This run uses the IHP SG13G2 PDK with a modified .lib file. The gates' delay, capacitance and power values were changed, so the results differ from those of the original IHP SG13G2. The other PDK files (.lef, .gds, wire RC) are unchanged.

==> src/rtl/imem_boot_loader.sv <==
// Byte-serial instruction memory loader: parses A5/LEN/payload/checksum frames and holds the CPU in reset until a good load.
// Optional inter-byte timeout is enabled by defining LOADER_TIMEOUT_EN.
module imem_boot_loader #(
    parameter int ADDR_W  = 8,
    parameter int DEPTH   = 256,
    parameter int TIMEOUT = 1000
) (
    input  logic              clk,
    input  logic              rst,
    input  logic              rx_valid,
    input  logic [7:0]        rx_data,
    output logic              rx_ready,
    output logic              mem_we,
    output logic [ADDR_W-1:0] mem_addr,
    output logic [31:0]       mem_wdata,
    output logic              cpu_rst,
    output logic              done,
    output logic              err,
    output logic [1:0]        err_code
);

    typedef enum logic [2:0] {
        S_IDLE, S_LEN_HI, S_LEN_LO, S_DATA, S_CSUM, S_DONE, S_ERR
    } state_t;

    localparam logic [7:0]  SYNC    = 8'hA5;
    localparam logic [16:0] DEPTH_L = 17'(DEPTH);

    state_t      state, state_nxt;
    logic [1:0]  code_nxt;
    logic        accept;
    logic [15:0] len, len_full;
    logic [15:0] word_idx;
    logic [1:0]  byte_cnt;
    logic [23:0] asm_q;
    logic [7:0]  csum;

`ifdef LOADER_TIMEOUT_EN
    localparam int              TMR_W    = $clog2(TIMEOUT + 1);
    localparam logic [TMR_W-1:0] TMR_LAST = TMR_W'(TIMEOUT - 1);
    logic [TMR_W-1:0] tmr;
    logic             mid;
    assign mid = (state == S_LEN_HI) || (state == S_LEN_LO) ||
                 (state == S_DATA)   || (state == S_CSUM);
`else
    logic unused_timeout;
    assign unused_timeout = (TIMEOUT != 0);
`endif

    always_comb begin
        state_nxt = state;
        code_nxt  = err_code;
        rx_ready  = (state != S_DONE);
        done      = (state == S_DONE);
        err       = (state == S_ERR);
        cpu_rst   = (state != S_DONE);
        accept    = rx_valid && rx_ready;
        len_full  = {len[15:8], rx_data};
        case (state)
            S_IDLE:   if (accept && rx_data == SYNC) state_nxt = S_LEN_HI;
            S_LEN_HI: if (accept) state_nxt = S_LEN_LO;
            S_LEN_LO: if (accept) begin
                if ({1'b0, len_full} > DEPTH_L) begin
                    state_nxt = S_ERR;
                    code_nxt  = 2'b01;
                end else if (len_full == 16'd0) begin
                    state_nxt = S_CSUM;
                end else begin
                    state_nxt = S_DATA;
                end
            end
            // Last byte of the final word hands off to the checksum byte
            S_DATA:   if (accept && byte_cnt == 2'd3 && 16'(word_idx + 16'd1) == len)
                          state_nxt = S_CSUM;
            S_CSUM:   if (accept) begin
                if (rx_data == csum) begin
                    state_nxt = S_DONE;
                end else begin
                    state_nxt = S_ERR;
                    code_nxt  = 2'b10;
                end
            end
            S_ERR:    if (accept && rx_data == SYNC) begin
                state_nxt = S_LEN_HI;
                code_nxt  = 2'b00;
            end
            default:  state_nxt = state;
        endcase
`ifdef LOADER_TIMEOUT_EN
        if (mid && !accept && tmr == TMR_LAST) begin
            state_nxt = S_ERR;
            code_nxt  = 2'b11;
        end
`endif
    end

    always_ff @(posedge clk or negedge rst) begin
        if (!rst) begin
            state     <= S_IDLE;
            err_code  <= 2'b00;
            len       <= 16'd0;
            word_idx  <= 16'd0;
            byte_cnt  <= 2'd0;
            asm_q     <= 24'd0;
            csum      <= 8'd0;
            mem_we    <= 1'b0;
            mem_addr  <= '0;
            mem_wdata <= 32'd0;
        end else begin
            state    <= state_nxt;
            err_code <= code_nxt;
            mem_we   <= 1'b0;
            if (accept) begin
                case (state)
                    S_IDLE, S_ERR: if (rx_data == SYNC) begin
                        word_idx <= 16'd0;
                        byte_cnt <= 2'd0;
                        csum     <= 8'd0;
                    end
                    S_LEN_HI: len[15:8] <= rx_data;
                    S_LEN_LO: len <= len_full;
                    S_DATA: begin
                        asm_q    <= {asm_q[15:0], rx_data};
                        csum     <= csum ^ rx_data;
                        byte_cnt <= byte_cnt + 2'd1;
                        if (byte_cnt == 2'd3) begin
                            mem_we    <= 1'b1;
                            mem_addr  <= word_idx[ADDR_W-1:0];
                            mem_wdata <= {asm_q, rx_data};
                            word_idx  <= word_idx + 16'd1;
                        end
                    end
                    default: ;
                endcase
            end
        end
    end

`ifdef LOADER_TIMEOUT_EN
    // Idle gap counter; only runs while a frame is partially received
    always_ff @(posedge clk or negedge rst) begin
        if (!rst) begin
            tmr <= '0;
        end else if (accept) begin
            tmr <= '0;
        end else if (mid) begin
            tmr <= tmr + 1'b1;
        end
    end
`endif

endmodule

==> config.mk <==
export PLATFORM = ihp-sg13g2
export DESIGN_NAME = imem_boot_loader
export DESIGN_NICKNAME = d
export VERILOG_FILES = /design/src/rtl/imem_boot_loader.sv
export SDC_FILE = /design/constraint.sdc
export NUM_CORES = 1
export LEC_CHECK = 0
export BUFFER_PORTS_ARGS = -buffer_cell sg13g2_buf_2
export CAP_MARGIN = 40
export CELL_PAD_IN_SITES_DETAIL_PLACEMENT = 0
export CELL_PAD_IN_SITES_GLOBAL_PLACEMENT = 2
export CORE_MARGIN = 35
export CORE_UTILIZATION = 41
export DETAILED_ROUTE_END_ITERATION = 8
export LIB_FILES = /design/modified/sg13g2_stdcell_typ_1p20V_25C.lib
export PLACE_DENSITY = 0.86
export SETUP_SLACK_MARGIN = 0.05
export SLEW_MARGIN = 10
export SYNTH_ARGS = -nofsm -noshare
export SYNTH_HDL_FRONTEND = slang
export SYNTH_SLANG_ARGS = --single-unit
export TNS_END_PERCENT = 5
==> constraint.sdc <==
create_clock -name clk -period 1.79 [get_ports clk]
set_clock_uncertainty 0.2 [all_clocks]
set_input_delay 0 -clock clk [delete_from_list [all_inputs] [get_ports clk]]
set_output_delay 0 -clock clk [all_outputs]
set_load 0.01 [all_outputs]
==> ihp-sg13g2_excerpts/config.mk <==
# Some lines of ihp-sg13g2/config.mk
# The design's config.mk overrides what is set with ?=.
export DONT_USE_CELLS += \
sg13g2_lgcp_1 \
sg13g2_sighold \
sg13g2_slgcp_1 \
sg13g2_dfrbp_2
export MIN_ROUTING_LAYER    ?= Metal2
export MAX_ROUTING_LAYER    ?= Metal5
==> ihp-sg13g2_excerpts/tech.lef <==
# Some lines of ihp-sg13g2/lef/sg13g2_tech.lef
LAYER Metal2
  TYPE ROUTING ;
  DIRECTION VERTICAL ;
  PITCH 0.48 ;
  WIDTH 0.20 ;
END Metal2
LAYER Metal3
  TYPE ROUTING ;
  DIRECTION HORIZONTAL ;
  PITCH 0.42 ;
  WIDTH 0.20 ;
END Metal3
LAYER Metal4
  TYPE ROUTING ;
  DIRECTION VERTICAL ;
  PITCH 0.48 ;
  WIDTH 0.20 ;
END Metal4
LAYER Metal5
  TYPE ROUTING ;
  DIRECTION HORIZONTAL ;
  PITCH 0.42 ;
  WIDTH 0.20 ;
END Metal5
# Some lines of ihp-sg13g2/lef/sg13g2_stdcell.lef
SITE CoreSite
  CLASS CORE ;
  SIZE 0.48 BY 3.78 ;
END CoreSite
==> ihp-sg13g2_excerpts/setRC.tcl <==
# Some lines of ihp-sg13g2/setRC.tcl
# kohm/um and pF/um, for estimates until the routed wires are extracted.
set_layer_rc -layer Metal2 -resistance 2.53519E-03 -capacitance 1.69121E-04
set_layer_rc -layer Metal3 -resistance 1.54329E-03 -capacitance 1.82832E-04
set_layer_rc -layer Metal4 -resistance 6.31424E-04 -capacitance 1.66454E-04
set_layer_rc -layer Metal5 -resistance 6.84051E-04 -capacitance 8.57431E-05
set_wire_rc -signal -resistance 2.07259E-03 -capacitance 1.73072E-04
set_wire_rc -clock -resistance 2.48603E-03 -capacitance 1.44812E-04
==> ihp-sg13g2_excerpts/modified/cells.lib <==
/* modified .lib: these are not the original PDK's values */
/* An excerpt, not the whole library; the values are the modified ones that the flow read. Cells:
   for some kinds of gate, the type with the most total area after synthesis of the first run. Some
   cells of the worst setup path after synthesis of the first run are included. Delay tables are
   given for some arcs of that path, cut to the rows and columns near its slews and loads. Where
   several tables fit an arc's edges, the slowest sets its delay; tables that set no delay on this
   path are left out. Further tables are examples, with their first few index points only.
   Everything else is left out. */
/* /design/modified/sg13g2_stdcell_typ_1p20V_25C.lib (modified) */
library (sg13g2_stdcell_typ_1p20V_25C) {
  delay_model : table_lookup;
  capacitive_load_unit (1,pf);
  leakage_power_unit : "1pW";
  time_unit : "1ns";
  voltage_unit : "1V";
  nom_voltage : 1.2;
  power_lut_template (POWER_7x7ds1) {
    variable_1 : input_transition_time;
    variable_2 : total_output_net_capacitance;
  }
  lu_table_template (TIMING_DELAY_7x7ds1) {
    variable_1 : input_net_transition;
    variable_2 : total_output_net_capacitance;
  }
  power_lut_template (passive_POWER_7x1ds1) {
    variable_1 : input_transition_time;
  }
  cell (sg13g2_a21oi_1) {
    area : 9.072;
    cell_leakage_power : 234.678;
    pin (Y) {
      direction : "output";
      function : "!((A1*A2)+B1)";
      timing () {
        related_pin : "A2";
        timing_sense : negative_unate;
        timing_type : combinational;
        cell_fall (TIMING_DELAY_7x7ds1) {
          index_1 ("0.0186, 0.0966, 0.174");
          index_2 ("0.001, 0.0234");
          values ( \
            "0.0424146, 0.134096", \
            "0.0703494, 0.170316", \
            "0.0887122, 0.201685" \
          );
        }
      }
    }
    pin (A1) {
      direction : "input";
      capacitance : 0.00253169;
    }
    pin (A2) {
      direction : "input";
      capacitance : 0.00256157;
    }
    pin (B1) {
      direction : "input";
      capacitance : 0.00241776;
    }
  }
  cell (sg13g2_and2_1) {
    area : 9.072;
    cell_leakage_power : 304.118;
    pin (X) {
      direction : "output";
      function : "(A*B)";
      timing () {
        related_pin : "A";
        timing_sense : positive_unate;
        timing_type : combinational;
        cell_rise (TIMING_DELAY_7x7ds1) {
          index_1 ("0.0186, 0.0966, 0.174");
          index_2 ("0.001, 0.0234");
          values ( \
            "0.0643086, 0.13103", \
            "0.0955326, 0.163198", \
            "0.116023, 0.184489" \
          );
        }
      }
    }
    pin (A) {
      direction : "input";
      capacitance : 0.0022883;
    }
    pin (B) {
      direction : "input";
      capacitance : 0.00228251;
    }
  }
  cell (sg13g2_buf_8) {
    area : 23.5872;
    cell_leakage_power : 1406.16;
    pin (X) {
      direction : "output";
      function : "A";
      timing () {
        related_pin : "A";
        timing_sense : positive_unate;
        timing_type : combinational;
        cell_rise (TIMING_DELAY_7x7ds1) {
          index_1 ("0.0186, 0.0966, 0.174, 0.3294");
          index_2 ("0.001, 0.1872");
          values ( \
            "0.0407854, 0.093959", \
            "0.0683853, 0.122417", \
            "0.0863415, 0.141807", \
            "0.112306, 0.17103" \
          );
        }
      }
    }
    pin (A) {
      direction : "input";
      capacitance : 0.00642433;
    }
  }
  cell (sg13g2_dfrbpq_1) {
    area : 48.9888;
    cell_leakage_power : 862.772;
    pin (Q) {
      direction : "output";
      function : "IQ";
      timing () {
        related_pin : "CLK";
        timing_sense : non_unate;
        timing_type : rising_edge;
        cell_rise (TIMING_DELAY_7x7ds1) {
          index_1 ("0.0186, 0.0966");
          index_2 ("0.001, 0.0234");
          values ( \
            "0.123486, 0.175029", \
            "0.153168, 0.205165" \
          );
        }
      }
    }
    pin (CLK) {
      direction : "input";
      capacitance : 0.0026312;
      internal_power () {
        rise_power (passive_POWER_7x1ds1) {
          index_1 ("0.0186, 0.0966");
          values ( \
            "0.00927931, 0.00895482" \
          );
        }
      }
    }
    pin (D) {
      direction : "input";
      capacitance : 0.00134864;
    }
    pin (RESET_B) {
      direction : "input";
      capacitance : 0.00483233;
    }
    ff (IQ,IQN) {
      clear : "RESET_B'";
      clocked_on : "CLK";
      next_state : "D";
    }
  }
  cell (sg13g2_inv_1) {
    area : 5.4432;
    cell_leakage_power : 98.915;
    pin (Y) {
      direction : "output";
      function : "!(A)";
      timing () {
        related_pin : "A";
        timing_sense : negative_unate;
        timing_type : combinational;
        cell_rise (TIMING_DELAY_7x7ds1) {
          index_1 ("0.0186, 0.0966, 0.174");
          index_2 ("0.001, 0.0234");
          values ( \
            "0.0187139, 0.0772562", \
            "0.0362484, 0.115915", \
            "0.045008, 0.146537" \
          );
        }
      }
    }
    pin (A) {
      direction : "input";
      capacitance : 0.00263805;
    }
  }
  cell (sg13g2_mux2_1) {
    area : 18.144;
    cell_leakage_power : 495.141;
    pin (X) {
      direction : "output";
      function : "(!S*A0)+(S*A1)";
      timing () {
        related_pin : "A0";
        timing_sense : positive_unate;
        timing_type : combinational;
        cell_rise (TIMING_DELAY_7x7ds1) {
          index_1 ("0.0186, 0.0966, 0.174");
          index_2 ("0.001, 0.0234");
          values ( \
            "0.0653205, 0.123709", \
            "0.0946831, 0.153347", \
            "0.114664, 0.174066" \
          );
        }
      }
      internal_power () {
        related_pin : "S";
        rise_power (POWER_7x7ds1) {
          index_1 ("0.0186, 0.0966");
          index_2 ("0.001, 0.0234, 0.039");
          values ( \
            "0.0108014, 0.0112543, 0.011287", \
            "0.0106927, 0.0111226, 0.0111921" \
          );
        }
      }
    }
    pin (A0) {
      direction : "input";
      capacitance : 0.00205761;
    }
    pin (A1) {
      direction : "input";
      capacitance : 0.00213461;
    }
    pin (S) {
      direction : "input";
      capacitance : 0.00373723;
    }
  }
  cell (sg13g2_nand2_1) {
    area : 7.2576;
    cell_leakage_power : 139.742;
    pin (Y) {
      direction : "output";
      function : "!(A*B)";
    }
    pin (A) {
      direction : "input";
      capacitance : 0.00294365;
    }
    pin (B) {
      direction : "input";
      capacitance : 0.00303768;
    }
  }
  cell (sg13g2_nand3b_1) {
    area : 12.7008;
    pin (Y) {
      direction : "output";
      function : "!(!A_N*B*C)";
      timing () {
        related_pin : "A_N";
        timing_sense : positive_unate;
        timing_type : combinational;
        cell_fall (TIMING_DELAY_7x7ds1) {
          index_1 ("0.0186, 0.0966, 0.174");
          index_2 ("0.001, 0.0234, 0.039");
          values ( \
            "0.0632029, 0.177667, 0.255124", \
            "0.0893985, 0.203879, 0.281557", \
            "0.10552, 0.220061, 0.297895" \
          );
        }
      }
    }
    pin (A_N) {
      direction : "input";
      capacitance : 0.00226701;
    }
    pin (B) {
      direction : "input";
      capacitance : 0.00303255;
    }
    pin (C) {
      direction : "input";
      capacitance : 0.00304964;
    }
  }
  cell (sg13g2_nor2_1) {
    area : 7.2576;
    cell_leakage_power : 107.801;
    pin (Y) {
      direction : "output";
      function : "!(A+B)";
    }
    pin (A) {
      direction : "input";
      capacitance : 0.00218929;
    }
    pin (B) {
      direction : "input";
      capacitance : 0.00210172;
    }
  }
  cell (sg13g2_nor4_2) {
    area : 21.7728;
    pin (Y) {
      direction : "output";
      function : "!(A+B+C+D)";
      timing () {
        related_pin : "B";
        timing_sense : negative_unate;
        timing_type : combinational;
        cell_rise (TIMING_DELAY_7x7ds1) {
          index_1 ("0.0966, 0.174");
          index_2 ("0.001, 0.0468");
          values ( \
            "0.16735, 0.518043", \
            "0.188321, 0.54501" \
          );
        }
      }
    }
    pin (A) {
      direction : "input";
      capacitance : 0.00414639;
    }
    pin (B) {
      direction : "input";
      capacitance : 0.00411636;
    }
    pin (C) {
      direction : "input";
      capacitance : 0.00408388;
    }
    pin (D) {
      direction : "input";
      capacitance : 0.00398446;
    }
  }
  cell (sg13g2_o21ai_1) {
    area : 9.072;
    cell_leakage_power : 198.825;
    pin (Y) {
      direction : "output";
      function : "!((A1+A2)*B1)";
      timing () {
        related_pin : "A2";
        timing_sense : negative_unate;
        timing_type : combinational;
        cell_rise (TIMING_DELAY_7x7ds1) {
          index_1 ("0.0186, 0.0966");
          index_2 ("0.001, 0.0234, 0.039");
          values ( \
            "0.0643322, 0.238, 0.35611", \
            "0.0966871, 0.277191, 0.395688" \
          );
        }
      }
      internal_power () {
        related_pin : "B1";
        rise_power (POWER_7x7ds1) {
          index_1 ("0.0186, 0.0966");
          index_2 ("0.001, 0.0234");
          values ( \
            "0.00144996, 0.00188966", \
            "0.00131865, 0.00168758" \
          );
        }
      }
    }
    pin (A1) {
      direction : "input";
      capacitance : 0.00320297;
    }
    pin (A2) {
      direction : "input";
      capacitance : 0.00317357;
    }
    pin (B1) {
      direction : "input";
      capacitance : 0.00304915;
    }
  }
  cell (sg13g2_or2_1) {
    area : 9.072;
    cell_leakage_power : 152.81;
    pin (X) {
      direction : "output";
      function : "(A+B)";
      timing () {
        related_pin : "A";
        timing_sense : positive_unate;
        timing_type : combinational;
        cell_rise (TIMING_DELAY_7x7ds1) {
          index_1 ("0.0186, 0.0966");
          index_2 ("0.001, 0.0234, 0.039");
          values ( \
            "0.0450934, 0.0978728, 0.132619", \
            "0.0748243, 0.128022, 0.162811" \
          );
        }
      }
    }
    pin (A) {
      direction : "input";
      capacitance : 0.00222187;
    }
    pin (B) {
      direction : "input";
      capacitance : 0.00206741;
    }
  }
  cell (sg13g2_xnor2_1) {
    area : 14.5152;
    cell_leakage_power : 315.523;
    pin (Y) {
      direction : "output";
      function : "!(A^B)";
    }
    pin (A) {
      direction : "input";
      capacitance : 0.0047223;
    }
    pin (B) {
      direction : "input";
      capacitance : 0.00427418;
    }
  }
  cell (sg13g2_xor2_1) {
    area : 14.5152;
    pin (X) {
      direction : "output";
      function : "(A^B)";
      timing () {
        related_pin : "B";
        timing_sense : positive_unate;
        timing_type : combinational;
        when : "!A";
        cell_rise (TIMING_DELAY_7x7ds1) {
          index_1 ("0.0186, 0.0966, 0.174");
          index_2 ("0.001, 0.0234");
          values ( \
            "0.0958193, 0.260284", \
            "0.135905, 0.30315", \
            "0.163159, 0.330501" \
          );
        }
      }
    }
    pin (A) {
      direction : "input";
      capacitance : 0.00482603;
    }
    pin (B) {
      direction : "input";
      capacitance : 0.00431391;
    }
  }
}
# results with the modified .lib
# Word level (Yosys, flattened, before mapping)
# Index checks and enable logic that the tools add are counted.
# Widths: inputs -> output; s select.
[word_totals]
register_bits = 112
inputBits = 11
word_cells = 79
[classes]
add_sub_neg = 2
order_cmp = 1
eq_ne = 21
n_mux = 25
bitwise_logic = 1
n_reduce_logical = 18
[ops]
columns = ["cell", "n"]
rows = [
  ["$mux 16", 2],
  ["$pmux 16 s2", 1],
  ["$mux 3", 7],
  ["$add 16x1->16 const B", 1],
  ["$eq 16x16->1", 1],
  ["$gt 16x9->1 const B", 1],
  ["$logic_not 16->1", 1],
  ["$pmux 8 s2", 1],
  ["$pmux 3 s5", 1],
  ["$mux 2", 7],
  ["$ne 2x2->1 const B", 7],
  ["$reduce_and 6->1", 2],
  ["$eq 3x3->1 const B", 3],
  ["$eq 8x8->1", 1],
  ["$eq 8x8->1 const B", 1],
  ["$mux 8", 1],
  ["$xor 8x8->8", 1],
  ["$eq 3x2->1 const B", 2],
  ["$ne 2x1->1 const B", 3],
  ["$pmux 2 s3", 1],
  ["$reduce_and 2->1", 3],
  ["$reduce_and 3->1", 2],
  ["$reduce_bool 5->1", 1],
  ["$logic_and 1x1->1", 4],
  ["other kinds (11)", 13],
]

# Logic depth before layout (Yosys ltp)
# Gate-level depths: netlist of the first run.
[logic_depth]
ltp_word = 6
ltp_mapped = 11

# Worst setup path after synthesis of the first run
# Ideal clock, no wire load.
[synth_timing]
kind = "register to register"
startpoint = "register word_idx[4]"
endpoint = "register state[1]"
setup_time_ps = 97
arrival_time_ps = 1120
path_slack_ps = 372
path_stages_with_launch = 10
path_buffers = 2
synth_period_minus_slack_ps = 1418
cell_sequence = "dfrbpq_1 > buf_16 > nand4_1 > nor4_2 > buf_8 > xor2_1 > a21oi_1 > o21ai_1 > a21oi_2 > nand3b_1"
[synth_between]
elab_chain_cells = 5
[synth_rtl]
columns = ["item", "line", "source"]
rows = [
  ["from (decl)", "33", "logic [15:0] word_idx;"],
  ["from (signal assigned)", "130", "word_idx <= word_idx + 16'd1;"],
  ["$add 16x1->16", "73", "S_DATA: if (accept && byte_cnt == 2'd3 && 16'(word_idx + 16'd1) == len)"],
  ["$eq 16x16->1", "73", ""],
  ["$logic_and 1x1->1", "73", ""],
  ["$ne 2x2->1 (no line)", "n/a", ""],
  ["$reduce_and 6->1 (no line)", "n/a", ""],
  ["to (signal assigned)", "110", "state <= state_nxt;"],
  ["to (decl)", "29", "state_t state, state_nxt;"],
]
# No other way between the ends.
# A chain may end at the register's enable or synchronous reset.

# Worst setup path after layout of the first run
[layout_timing]
startpoint = "input rx_data[1]"
endpoint = "register word_idx[5]"
[layout_between]
elab_chain_cells = 3
[layout_rtl]
columns = ["item", "line", "source"]
rows = [
  ["from (decl)", "11", "input logic [7:0] rx_data,"],
  ["$eq 8x8->1", "115", "S_IDLE, S_ERR: if (rx_data == SYNC) begin"],
  ["$ne 2x1->1 (no line)", "n/a", ""],
  ["$reduce_and 4->1 (no line)", "n/a", ""],
]
# No other way between the ends.

# Cells and area after synthesis of the first run, for the excerpt's cell types
[synth_cell_usage]
columns = ["lib_cell", "n", "area_um2"]
rows = [
  ["dfrbpq_1", 112, 5486.7],
  ["mux2_1", 57, 1034.2],
  ["o21ai_1", 85, 771.1],
  ["nand2_1", 53, 384.7],
  ["buf_8", 11, 259.5],
  ["xnor2_1", 14, 203.2],
  ["a21oi_1", 17, 154.2],
  ["nor2_1", 19, 137.9],
  ["xor2_1", 9, 130.6],
  ["inv_1", 17, 92.5],
  ["and2_1", 7, 63.5],
  ["nand3b_1", 5, 63.5],
  ["nor4_2", 2, 43.5],
  ["or2_1", 2, 18.1],
  ["types not in the excerpt (22)", 117, 1180.9],
  ["total", 527, 10024.3],
]

# Worst setup path after synthesis of the first run, arc by arc
# Ideal clock, no wire load.
[synth_path_start]
kind = "register to register"
launch_clock_arrival_ns = 0.0000
[synth_arcs]
columns = ["lib_cell", "arc", "edge_in_out", "in_slew_ns", "load_cap_pF", "cell_delay_ns"]
rows = [
  ["dfrbpq_1", "CLK -> Q", "rise -> rise", 0.0000, 0.0130, 0.1440],
  ["buf_16", "A -> X", "rise -> rise", 0.0499, 0.0266, 0.0556],
  ["nand4_1", "D -> Y", "rise -> fall", 0.0161, 0.0128, 0.1456],
  ["nor4_2", "B -> Y", "fall -> rise", 0.1441, 0.0065, 0.2230],
  ["buf_8", "A -> X", "rise -> rise", 0.1617, 0.0283, 0.0916],
  ["xor2_1", "B -> X", "rise -> rise", 0.0249, 0.0026, 0.1108],
  ["a21oi_1", "A2 -> Y", "rise -> fall", 0.0638, 0.0030, 0.0672],
  ["o21ai_1", "A2 -> Y", "fall -> rise", 0.0418, 0.0080, 0.1290],
  ["a21oi_2", "A1 -> Y", "rise -> fall", 0.1297, 0.0045, 0.0778],
  ["nand3b_1", "A_N -> Y", "fall -> fall", 0.0506, 0.0014, 0.0758],
]
[synth_capture]
arrival_time_ns = 1.1203
required_time_ns = 1.4928
path_slack_ns = 0.3724

# results with the modified .lib
==> flow_summary.json, run 1 <==
{
  "final_nets": 633,
  "yosys.area.top_type": "dfrbpq_1",
  "period_minus_slack_ns": 1.57,
  "hold_viol_final": 0,
  "setup_tns_ns": 0,
  "syn2layout_area_growth_pct": 12.5,
  "relSlewSlack_pct": 86.2,
  "worstReg2RegStart": "word_idx[2]$_DFFE_PN0P_",
  "wl_metal3_um": 8460,
  "rsz0062_at_grt": "no",
  "clk_pin_slew_worst_paths_ns": 0.02,
  "min_from": "mem_addr[3]$_DFFE_PN0P_",
  "yosysMostFrequentCell": "dfrbpq_1",
  "drtAntennaViolNets": 0,
  "grt_pass1_wl_um": 28900,
  "htreeDepth": 4,
  "grt-ovfl-total": 0,
  "wl_metal4_um": 249,
  "finalCritPeriodShare_pct": 87.7,
  "gr-usage-all-layers_pct": 4.87,
  "cts_tree": "done",
  "grt_pass1_vias": 4201,
  "place_congestion": 0.505,
  "drt-metal2-wl_um": 9750,
  "max_freq_ghz": 0.637,
  "dpl-instance-area_sq_mm": 0.0104,
  "power_density_mw_per_mm2": 686,
  "drc": 0,
  "hold_depth": 2,
  "dpl.hpwl_um": 14200,
  "synth-seq-cells": 112,
  "grt_antenna_before_repair": 0,
  "r2r_end": "state[1]$_DFFE_PN0P_",
  "violations": "max-fanout violations",
  "tightest_slew_ns": 0.346,
  "cts_made_buffers": 17,
  "clk_latency_ns": 0.18,
  "rows": 40,
  "wl_per_cell_um": 29.8,
  "syn-num-nets": 538,
  "fillers": 1344,
  "synth_flop_cell": "dfrbpq_1",
  "hp-class": "reg2reg",
  "vias": 3951,
  "critical_path_class": "in2reg",
  "cts_setup_buffers": 0,
  "crit_path_start_kind": "input pin",
  "hold_path_end": "mem_addr[3]$_DFFE_PN0P_",
  "antenna_cells": 0,
  "worstPathMaxFanout": 8,
  "drt_iter0_markers": 154,
  "dr.pass1.iters": 4,
  "cts-root-buf": "buf_8",
  "vias_per_cell": 6.37,
  "slew_viol_final": 0,
  "drt_wl_total_um": 18500,
  "synthTopCellsByArea": "dfrbpq_1 55%, mux2_1 10%, o21ai_1 7.7%, nand2_1 3.8%, buf_8 2.6%",
  "grt_max_degree": 17,
  "synth.avg_cell_area_sq_um": 19.0,
  "critPathRequiredTime_ns": 1.67,
  "initial_utilization_pct": 42.5,
  "ir_drop_v": 0.00939,
  "netlist_instances": 527,
  "top_layer": "Metal4",
  "clock-sinks": 112,
  "p_leak_nw": 1030,
  "ys_types": 36,
  "taps": 0,
  "regToRegSetupSlack_ns": 0.27,
  "worstRegToRegCells": 7,
  "drive_gt1_share_pct": 13.9,
  "synth_seq_area_share_pct": 54.7,
  "yosysTopAreaCellShare_pct": 54.7,
  "ioPinCount": 58,
  "clockBufferDepth": 2,
  "core_sq_mm": 0.0236,
  "io_buffers": 57,
  "setup_viol": 0,
  "yosys_warnings": 1,
  "cap_violations": 0,
  "worstPathArrival_ns": 1.45,
  "die-area_sq_mm": 0.0512,
  "worstSetupEndpointType": "flip-flop",
  "status": "finished with violations",
  "die_x_um": 226,
  "netlist_top_cells_count": "112 x dfrbpq_1, 85 x o21ai_1, 57 x mux2_1",
  "dieHeight_um": 226,
  "drv_fanout": 1,
  "syn_area_sq_mm": 0.0100,
  "post-route-cell-area_sq_mm": 0.0113
}
[flip-flops by register name (all words and copies together) (netlist names)]
name / cells
err_code: 2
len: 16
state: 3
mem_wdata: 32
mem_we: 1
asm_q: 24
word_idx: 16
csum: 8
byte_cnt: 2
mem_addr: 8
[power breakdown]
group          total (mW)  switching [mW]  internal [mW]
combinational        1.74           0.807          0.931
clock                1.65           0.618           1.03
sequential           4.35           0.388           3.96
total                7.74            1.81           5.92
[timing repair]
item,CTS,global route
setup endpoints to repair,0,0
endpoints found under the hold margin,68,0
gates resized for setup,0,0
hold buffers,10,0
[metrics by stage]
step           hold WS [ns]  setup slack [ns]  total power, mW  instances  utilization, %
6_report             0.0248             0.220             7.74        620            47.8
5_1_grt              0.0439             0.113             8.17        620            47.8
4_1_cts              0.0284             0.242             7.84        620            47.8
3_5_place_dp        -0.0204             0.259             6.13        593            43.9
3_3_place_gp        -0.0198             0.282             6.09        592            43.9
2_1_floorplan        -0.123             0.372             5.46        527               -
[cells by family (layout without fill, tap and decap cells)]
kind of cell | Yosys count | count (layout) | synth area share [%]
AND/OR/NAND/NOR | 149 | 149 | 13.4
AO/OA/AOI/OAI | 115 | 115 | 10.8
flip-flops | 112 | 112 | 54.7
buffers and inverters | 70 | 163 | 7.24
multiplexers | 58 | 58 | 10.5
XOR/XNOR | 23 | 23 | 3.33
[worst max path at each step]
| stage | to | slack (ns) | depth (start not counted) | start |
|---|---|---|---|---|
| 3_3_place_gp | state[1]$_DFFE_PN0P_ | 0.28 | 7 | word_idx[10]$_DFFE_PN0P_ |
| 3_5_place_dp | state[1]$_DFFE_PN0P_ | 0.26 | 7 | word_idx[5]$_DFFE_PN0P_ |
| 6_report | word_idx[5]$_DFFE_PN0P_ | 0.22 | 11 | rx_data[1] |
| 2_1_floorplan | state[1]$_DFFE_PN0P_ | 0.37 | 9 | word_idx[4]$_DFFE_PN0P_ |
| 4_1_cts | word_idx[5]$_DFFE_PN0P_ | 0.24 | 11 | rx_data[1] |
| 5_1_grt | state[1]$_DFFE_PN0P_ | 0.11 | 7 | word_idx[5]$_DFFE_PN0P_ |
[area by class of cell]
cell class	count	area, sq um	area share [%]
repair buffers	128	1130	10.0
clock buffers	17	749	6.64
multi-input cells	345	3810	33.8
inverters	18	99.8	0.885
flip-flops and latches	112	5490	48.6
[routing by layer]
metal / track usage [%] / vias up
Metal2: 11.8 / 1838
Metal4: 0 / 0
Metal5: 0 / -
Metal1: - / 2078
Metal3: 8.09 / 35
[critical path: stages]
cell and delay, ns:
dlygate4sd3_1 0.27, buf_2 0.09, nor4_2 0.20, and2_1 0.19
a21oi_1 0.08, nor2b_1 0.10, o21ai_1 0.07, buf_1 0.11
buf_1 0.13, o21ai_1 0.14, o21ai_1 0.07
[cells in the final DEF (no fill, tap or decap), types with 8 or more instances in the layout]
master           n
dfrbpq_1       112
o21ai_1         85
buf_2           61
mux2_1          57
buf_1           57
nand2_1         53
nor2_1          19
inv_1           17
a21oi_1         17
buf_16          16
nand3_1         14
xnor2_1         14
nand2b_1        11
dlygate4sd3_1   10
xor2_1           9
nand4_1          9
nor2b_1          8
Note: power is estimated with default switching activity, not from simulation.
==> inputs of run 2 (changes only) <==
--- a/config.mk
+++ b/config.mk
@@ -5,16 +5,16 @@
 export SDC_FILE = /design/constraint.sdc
 export NUM_CORES = 1
 export LEC_CHECK = 0
-export BUFFER_PORTS_ARGS = -buffer_cell sg13g2_buf_2
 export CAP_MARGIN = 40
 export CELL_PAD_IN_SITES_DETAIL_PLACEMENT = 0
 export CELL_PAD_IN_SITES_GLOBAL_PLACEMENT = 2
 export CORE_MARGIN = 35
-export CORE_UTILIZATION = 41
+export CORE_UTILIZATION = 43
 export DETAILED_ROUTE_END_ITERATION = 8
+export DONT_BUFFER_PORTS = 1
 export LIB_FILES = /design/modified/sg13g2_stdcell_typ_1p20V_25C.lib
 export PLACE_DENSITY = 0.86
-export SETUP_SLACK_MARGIN = 0.05
+export SETUP_SLACK_MARGIN = 0.3
 export SLEW_MARGIN = 10
 export SYNTH_ARGS = -nofsm -noshare
 export SYNTH_HDL_FRONTEND = slang
# results with the modified .lib
==> run 2 against run 1 <==
- via count fell by 2.1%
- clock power barely moved
- highest routed layer unchanged
- final cell count fell by 7.3%
- critical path depth fell by 3
- clock-buffer cell count did not move
- sequential share of layout area rose by 0.63 points
- the run ends with negative hold slack, max-fanout violations unresolved
- sequential power rose by 3%
- sequential cell count did not move
- routed wire length rose by 0.79%
- register-to-register slack barely moved
- combinational power fell by 9%
==> flow_summary.json, run 2 (synthesized netlist as in run 1, its figures left out) <==
{
  "rows": 39,
  "clock-sinks": 112,
  "gr-usage-all-layers_pct": 5.09,
  "worstPathMaxFanout": 8,
  "core_sq_mm": 0.0225,
  "initial_utilization_pct": 44.5,
  "vias_per_cell": 6.73,
  "grt_antenna_before_repair": 0,
  "grt-ovfl-total": 0,
  "dp_slack_ns": 0.184,
  "grt_pass1_vias": 4115,
  "busiest_layer": "Metal2",
  "power_density_mw_per_mm2": 694,
  "tightest_slew_ns": 0.265,
  "p_int_mw": 5.98,
  "grtUsagemetal3_pct": 8.94,
  "grt_max_degree": 113,
  "drt_wl_total_um": 18600,
  "metal4_usage_pct": 0,
  "slew_viol_final": 0,
  "dieHeight_um": 223,
  "clk_latency_ns": 0.19,
  "clockBufferDepth": 2,
  "cap_violations": 0,
  "vias": 3867,
  "violations": "negative hold slack, max-fanout violations",
  "p_sw_share_pct": 22.7,
  "final_nets": 588,
  "cts_made_buffers": 17,
  "worstPathArrival_ns": 1.43,
  "antenna_cells": 0,
  "taps": 0,
  "critPathRequiredTime_ns": 1.69,
  "worst_slack_ns": 0.260,
  "worstSetupEndpointType": "flip-flop",
  "relSlewSlack_pct": 89.4,
  "drive_gt1_share_pct": 6.78,
  "slowest_stage": "dlygate4sd3_1",
  "p_switching_mw": 1.75,
  "dpl.hpwl_um": 12800,
  "drt_iter0_markers": 191,
  "slowest_delay_ns": 0.29,
  "drc": 0,
  "largest_reg_flops": 32,
  "period_minus_slack_ns": 1.53,
  "hold_viol_final": 112,
  "die-area_sq_mm": 0.0496,
  "ioPinCount": 58,
  "max_freq_ghz": 0.654,
  "rsz0062_at_grt": "yes",
  "largest-register": "mem_wdata",
  "drv_fanout": 1,
  "p_clk_share_pct": 21.3,
  "critical_path_class": "reg2reg",
  "io_buffers": 0,
  "place_congestion": 0.507,
  "comb_power_share_pct": 20.5,
  "path_buf_inv": 4,
  "clk_pin_slew_worst_paths_ns": 0.02,
  "grt_pass1_wl_um": 28300,
  "regToRegSetupSlack_ns": 0.26,
  "syn2layout_area_growth_pct": 11.1,
  "grt_use_metal2_pct": 11.7,
  "crit_chain": "inv_2, nand2_1, nor2_1, buf_1, nand2_1, dlygate4sd3_1, o21ai_1, dlygate4sd3_1",
  "setup_tns_ns": 0,
  "htreeDepth": 4,
  "status": "finished with violations",
  "wl_per_cell_um": 32.4,
  "die_x_um": 223,
  "dr.pass1.iters": 4,
  "p_leak_nw": 968,
  "mostFrequentLayoutCell": "dfrbpq_1",
  "hp-class": "in2async",
  "setup_viol": 0,
  "cts_tree": "done",
  "drtAntennaViolNets": 0,
  "crit_family": "buffers and inverters",
  "seq_power_share_pct": 58.2,
  "finalCritPeriodShare_pct": 85.5,
  "ir_drop_v": 0.00619,
  "crit_path_start_kind": "flip-flop",
  "cts_hold_buf": 40,
  "most-common-layout-cells": "110 x dfrbpq_1, 85 x o21ai_1, 57 x mux2_1",
  "cts-root-buf": "buf_8",
  "largestRegisters": "mem_wdata: 32 flops, asm_q: 24 flops",
  "holdWs_ns": -0.289
}
[run 2: cell types whose count changed in the layout (fill, tap and decap cells not counted), sizes merged]
cell         before  now
dlygate4sd3      10   40
buf             135   60
[run 2: metrics by stage]
step           instance area (sq um)  power, mW  utilization (%)  std cells
3_3_place_gp                    9650       5.80             42.9        509
4_1_cts                        11100       7.78             49.3        570
3_5_place_dp                    9650       5.85             42.9        509
5_1_grt                        11100       8.15             49.5        575
6_report                       11100       7.74             49.5        575
2_1_floorplan                  10000       5.46                -        527
[run 2: cell type report]
| cell class | instances | area, sq um |
|---|---|---|
| clock buffers | 17 | 749 |
| fillers | 1244 | 11400 |
| inverters | 18 | 99.8 |
| multi-input cells | 345 | 3820 |
| flip-flops and latches | 112 | 5490 |
| repair buffers | 83 | 985 |
[run 2: what timing repair did]
item | CTS | global route
setup buffers | 4 | 5
resized for setup | 0 | 6
setup endpoints to repair | 3 | 22
endpoints found under the hold margin | 162 | 112
pin swaps | 4 | 2
[run 2: worst paths after layout]
path	startpoint	end	cells after the start
setup / recovery	state[2]$_DFFE_PN0P_	asm_q[1]$_DFFE_PN0P_	8
hold / removal	rst	asm_q[14]$_DFFE_PN0P_	0
setup reg to reg	state[2]$_DFFE_PN0P_	asm_q[1]$_DFFE_PN0P_	8
hold reg to reg	asm_q[10]$_DFFE_PN0P_	asm_q[10]$_DFFE_PN0P_	2
max in group asynchronous	rst	csum[3]$_DFFE_PN0P_	0
min in group clk	rx_data[2]	state[1]$_DFFE_PN0P_	6
[run 2: layer usage]
layer   wire [um]  vias to the layer above
Metal5          0                        -
Metal4        283                        0
Metal3       9010                       60
Metal2       9310                     1828
Metal1          -                     1979
[run 2: power by group through the flow]
stage	sequential (mW)	clock, mW	combinational [mW]
4_1_cts	4.55	1.67	1.56
2_1_floorplan	4.28	0	1.18
3_3_place_gp	4.54	0	1.26
6_report	4.50	1.65	1.59
3_5_place_dp	4.55	0	1.30
5_1_grt	4.63	1.76	1.76
==> inputs of run 3 (changes only) <==
--- a/config.mk
+++ b/config.mk
@@ -9,11 +9,11 @@
 export CELL_PAD_IN_SITES_DETAIL_PLACEMENT = 0
 export CELL_PAD_IN_SITES_GLOBAL_PLACEMENT = 2
 export CORE_MARGIN = 35
-export CORE_UTILIZATION = 43
+export CORE_UTILIZATION = 39
 export DETAILED_ROUTE_END_ITERATION = 8
 export DONT_BUFFER_PORTS = 1
 export LIB_FILES = /design/modified/sg13g2_stdcell_typ_1p20V_25C.lib
-export PLACE_DENSITY = 0.86
+export PLACE_DENSITY = 0.83
 export SETUP_SLACK_MARGIN = 0.3
 export SLEW_MARGIN = 10
 export SYNTH_ARGS = -nofsm -noshare
==> constraint.sdc (replaced) <==
create_clock -name clk -period 1.27 [get_ports clk]
set_clock_uncertainty 0.2 [all_clocks]
set_input_delay 0 -clock clk [delete_from_list [all_inputs] [get_ports clk]]
set_output_delay 0 -clock clk [all_outputs]
set_load 0.01 [all_outputs]
# results with the modified .lib
==> run 3 against run 2 <==
- the flow finishes with violations (negative hold slack, max-fanout violations, negative setup slack)
- setup slack worse by 0.39 ns
- sequential share of layout area is 3.0 points lower
- non-clock buffer count is 64 higher
- die area is 7.0% higher
- critical endpoint is now state[1]$_DFFE_PN0P_
- largest cell class unchanged
- largest power group unchanged
==> flow_summary.json, run 3 (synthesized netlist as in run 1, its figures left out) <==
{
  "htreeDepth": 4,
  "worst_slack_ns": -0.130,
  "grt_antenna_before_repair": 0,
  "largest_reg_flops": 32,
  "drc": 0,
  "hp-class": "in2async",
  "finalCritPeriodShare_pct": 110,
  "drt-metal2-wl_um": 10300,
  "grt_pass1_wl_um": 29600,
  "cts_made_buffers": 17,
  "hold_viol_final": 114,
  "drv_fanout": 1,
  "worstSetupEndpointType": "flip-flop",
  "worstPathArrival_ns": 1.29,
  "power_density_mw_per_mm2": 931,
  "utilization_pct": 47.9,
  "most-common-layout-cells": "108 x dfrbpq_1, 85 x o21ai_1, 79 x buf_1",
  "rsz0062_at_grt": "yes",
  "ioPinCount": 58,
  "largestRegisters": "mem_wdata: 32 flops, asm_q: 24 flops",
  "wl_metal4_um": 392,
  "drt_wl_total_um": 19700,
  "syn2layout_area_growth_pct": 18.4,
  "dpl.hpwl_um": 13900,
  "cts-root-buf": "buf_8",
  "worstPathMaxFanout": 4,
  "die-area_sq_mm": 0.0530,
  "rows": 41,
  "vias_per_cell": 6.37,
  "gr-usage-all-layers_pct": 4.95,
  "ir_drop_v": 0.0225,
  "regArea_sq_mm": 0.00549,
  "drtAntennaViolNets": 0,
  "p_leak_nw": 1100,
  "grt_pass1_vias": 4196,
  "holdWs_ns": -0.292,
  "clk_pin_slew_worst_paths_ns": 0.02,
  "dieHeight_um": 230,
  "drt_iter0_markers": 129,
  "core_sq_mm": 0.0248,
  "wl_metal3_um": 9000,
  "wl_per_cell_um": 30.9,
  "largest-register": "mem_wdata",
  "vias": 4073,
  "io_buffers": 0,
  "final_nets": 652,
  "taps": 0,
  "slew_viol_final": 0,
  "initial_utilization_pct": 40.5,
  "grt_max_degree": 113,
  "antenna_cells": 0,
  "period_minus_slack_ns": 1.40,
  "cap_violations": 0,
  "place_congestion": 0.497,
  "grt-ovfl-total": 0,
  "setup_viol": 11,
  "fillers": 1391,
  "multi_input_area_sq_mm": 0.00393,
  "critical_path_class": "reg2reg",
  "max_freq_ghz": 0.714,
  "mostFrequentLayoutCell": "dfrbpq_1",
  "critPathRequiredTime_ns": 1.15,
  "clockBufferDepth": 2,
  "cts_tree": "done",
  "violations": "negative hold slack, max-fanout violations, negative setup slack",
  "dr.pass1.iters": 4,
  "clk_latency_ns": 0.19,
  "crit_path_start_kind": "flip-flop",
  "clock-sinks": 112,
  "drive_gt1_share_pct": 17.2,
  "relSlewSlack_pct": 92.6,
  "status": "finished with violations",
  "die_x_um": 230,
  "tightest_slew_ns": 0.187
}
run 3: cell count changes in the layout (fill, tap and decap cells not counted), sizes merged:
cell         change
dlygate4sd2      +4
dlygate4sd3     -29
buf             +89
run 3: through the flow:
step / power [mW] / std cells / worst slack (ns) / instance area, sq um / TNS (ns)
6_report: 11.1 / 639 / -0.130 / 11900 / -0.549
3_3_place_gp: 8.36 / 587 / -0.163 / 10200 / -1.50
2_1_floorplan: 7.75 / 527 / -0.137 / 10100 / -0.356
3_5_place_dp: 8.43 / 587 / -0.219 / 10200 / -1.60
5_1_grt: 11.6 / 639 / -0.221 / 11900 / -2.44
4_1_cts: 11.0 / 628 / -0.127 / 11600 / -1.64
run 3: area by class of cell:
| cell class | instances | area share [%] |
|---|---|---|
| Sequential cell | 112 | 46.3 |
| Timing Repair Buffer | 147 | 13.4 |
| Multi-Input combinational cell | 345 | 33.1 |
| Clock buffer | 17 | 6.31 |
| Inverter | 18 | 0.886 |
run 3: power breakdown:
group          switching [mW]  internal [mW]  total [mW]
Clock                   0.884           1.46        2.34
Combinational            1.02           1.40        2.41
Sequential              0.704           5.59        6.30
run 3: final timing paths:
path | from | to | slack [ns] | cells after the start
max | word_idx[11]$_DFFE_PN0P_ | state[1]$_DFFE_PN0P_ | -0.13 | 9
min | rst | mem_wdata[29]$_DFFE_PN0P_ | -0.29 | 0
max reg2reg | word_idx[11]$_DFFE_PN0P_ | state[1]$_DFFE_PN0P_ | -0.13 | 9
min reg2reg | asm_q[9]$_DFFE_PN0P_ | asm_q[9]$_DFFE_PN0P_ | 0.03 | 2
max in group asynchronous | rst | word_idx[4]$_DFFE_PN0P_ | 1.10 | 0
min in group clk | rx_data[3] | csum[3]$_DFFE_PN0P_ | -0.02 | 4
run 3: critical path, cell delays in order, from the launching register on:
cell,delay (ns)
dfrbpq_1,0.14
buf_1,0.08
xnor2_1,0.18
buf_1,0.09
nand3_1,0.06
a21o_1,0.12
a22oi_1,0.09
and4_2,0.20
a21oi_2,0.06
nand3b_1,0.08
run 3: metal layers:
metal   share of wire, %  track usage (%)
Metal4               2.0           0.0576
Metal2                52             11.7
Metal3                46             8.35
Metal5                 0                0
run 3: repair_timing:
| item | in CTS | in global routing |
|---|---|---|
| pin swaps | 56 | 40 |
| setup buffers | 16 | 4 |
| hold buffers | 8 | 7 |
| resized for setup | 74 | 33 |
| setup endpoints to repair | 115 | 116 |
| hold endpoints to repair | 178 | 158 |
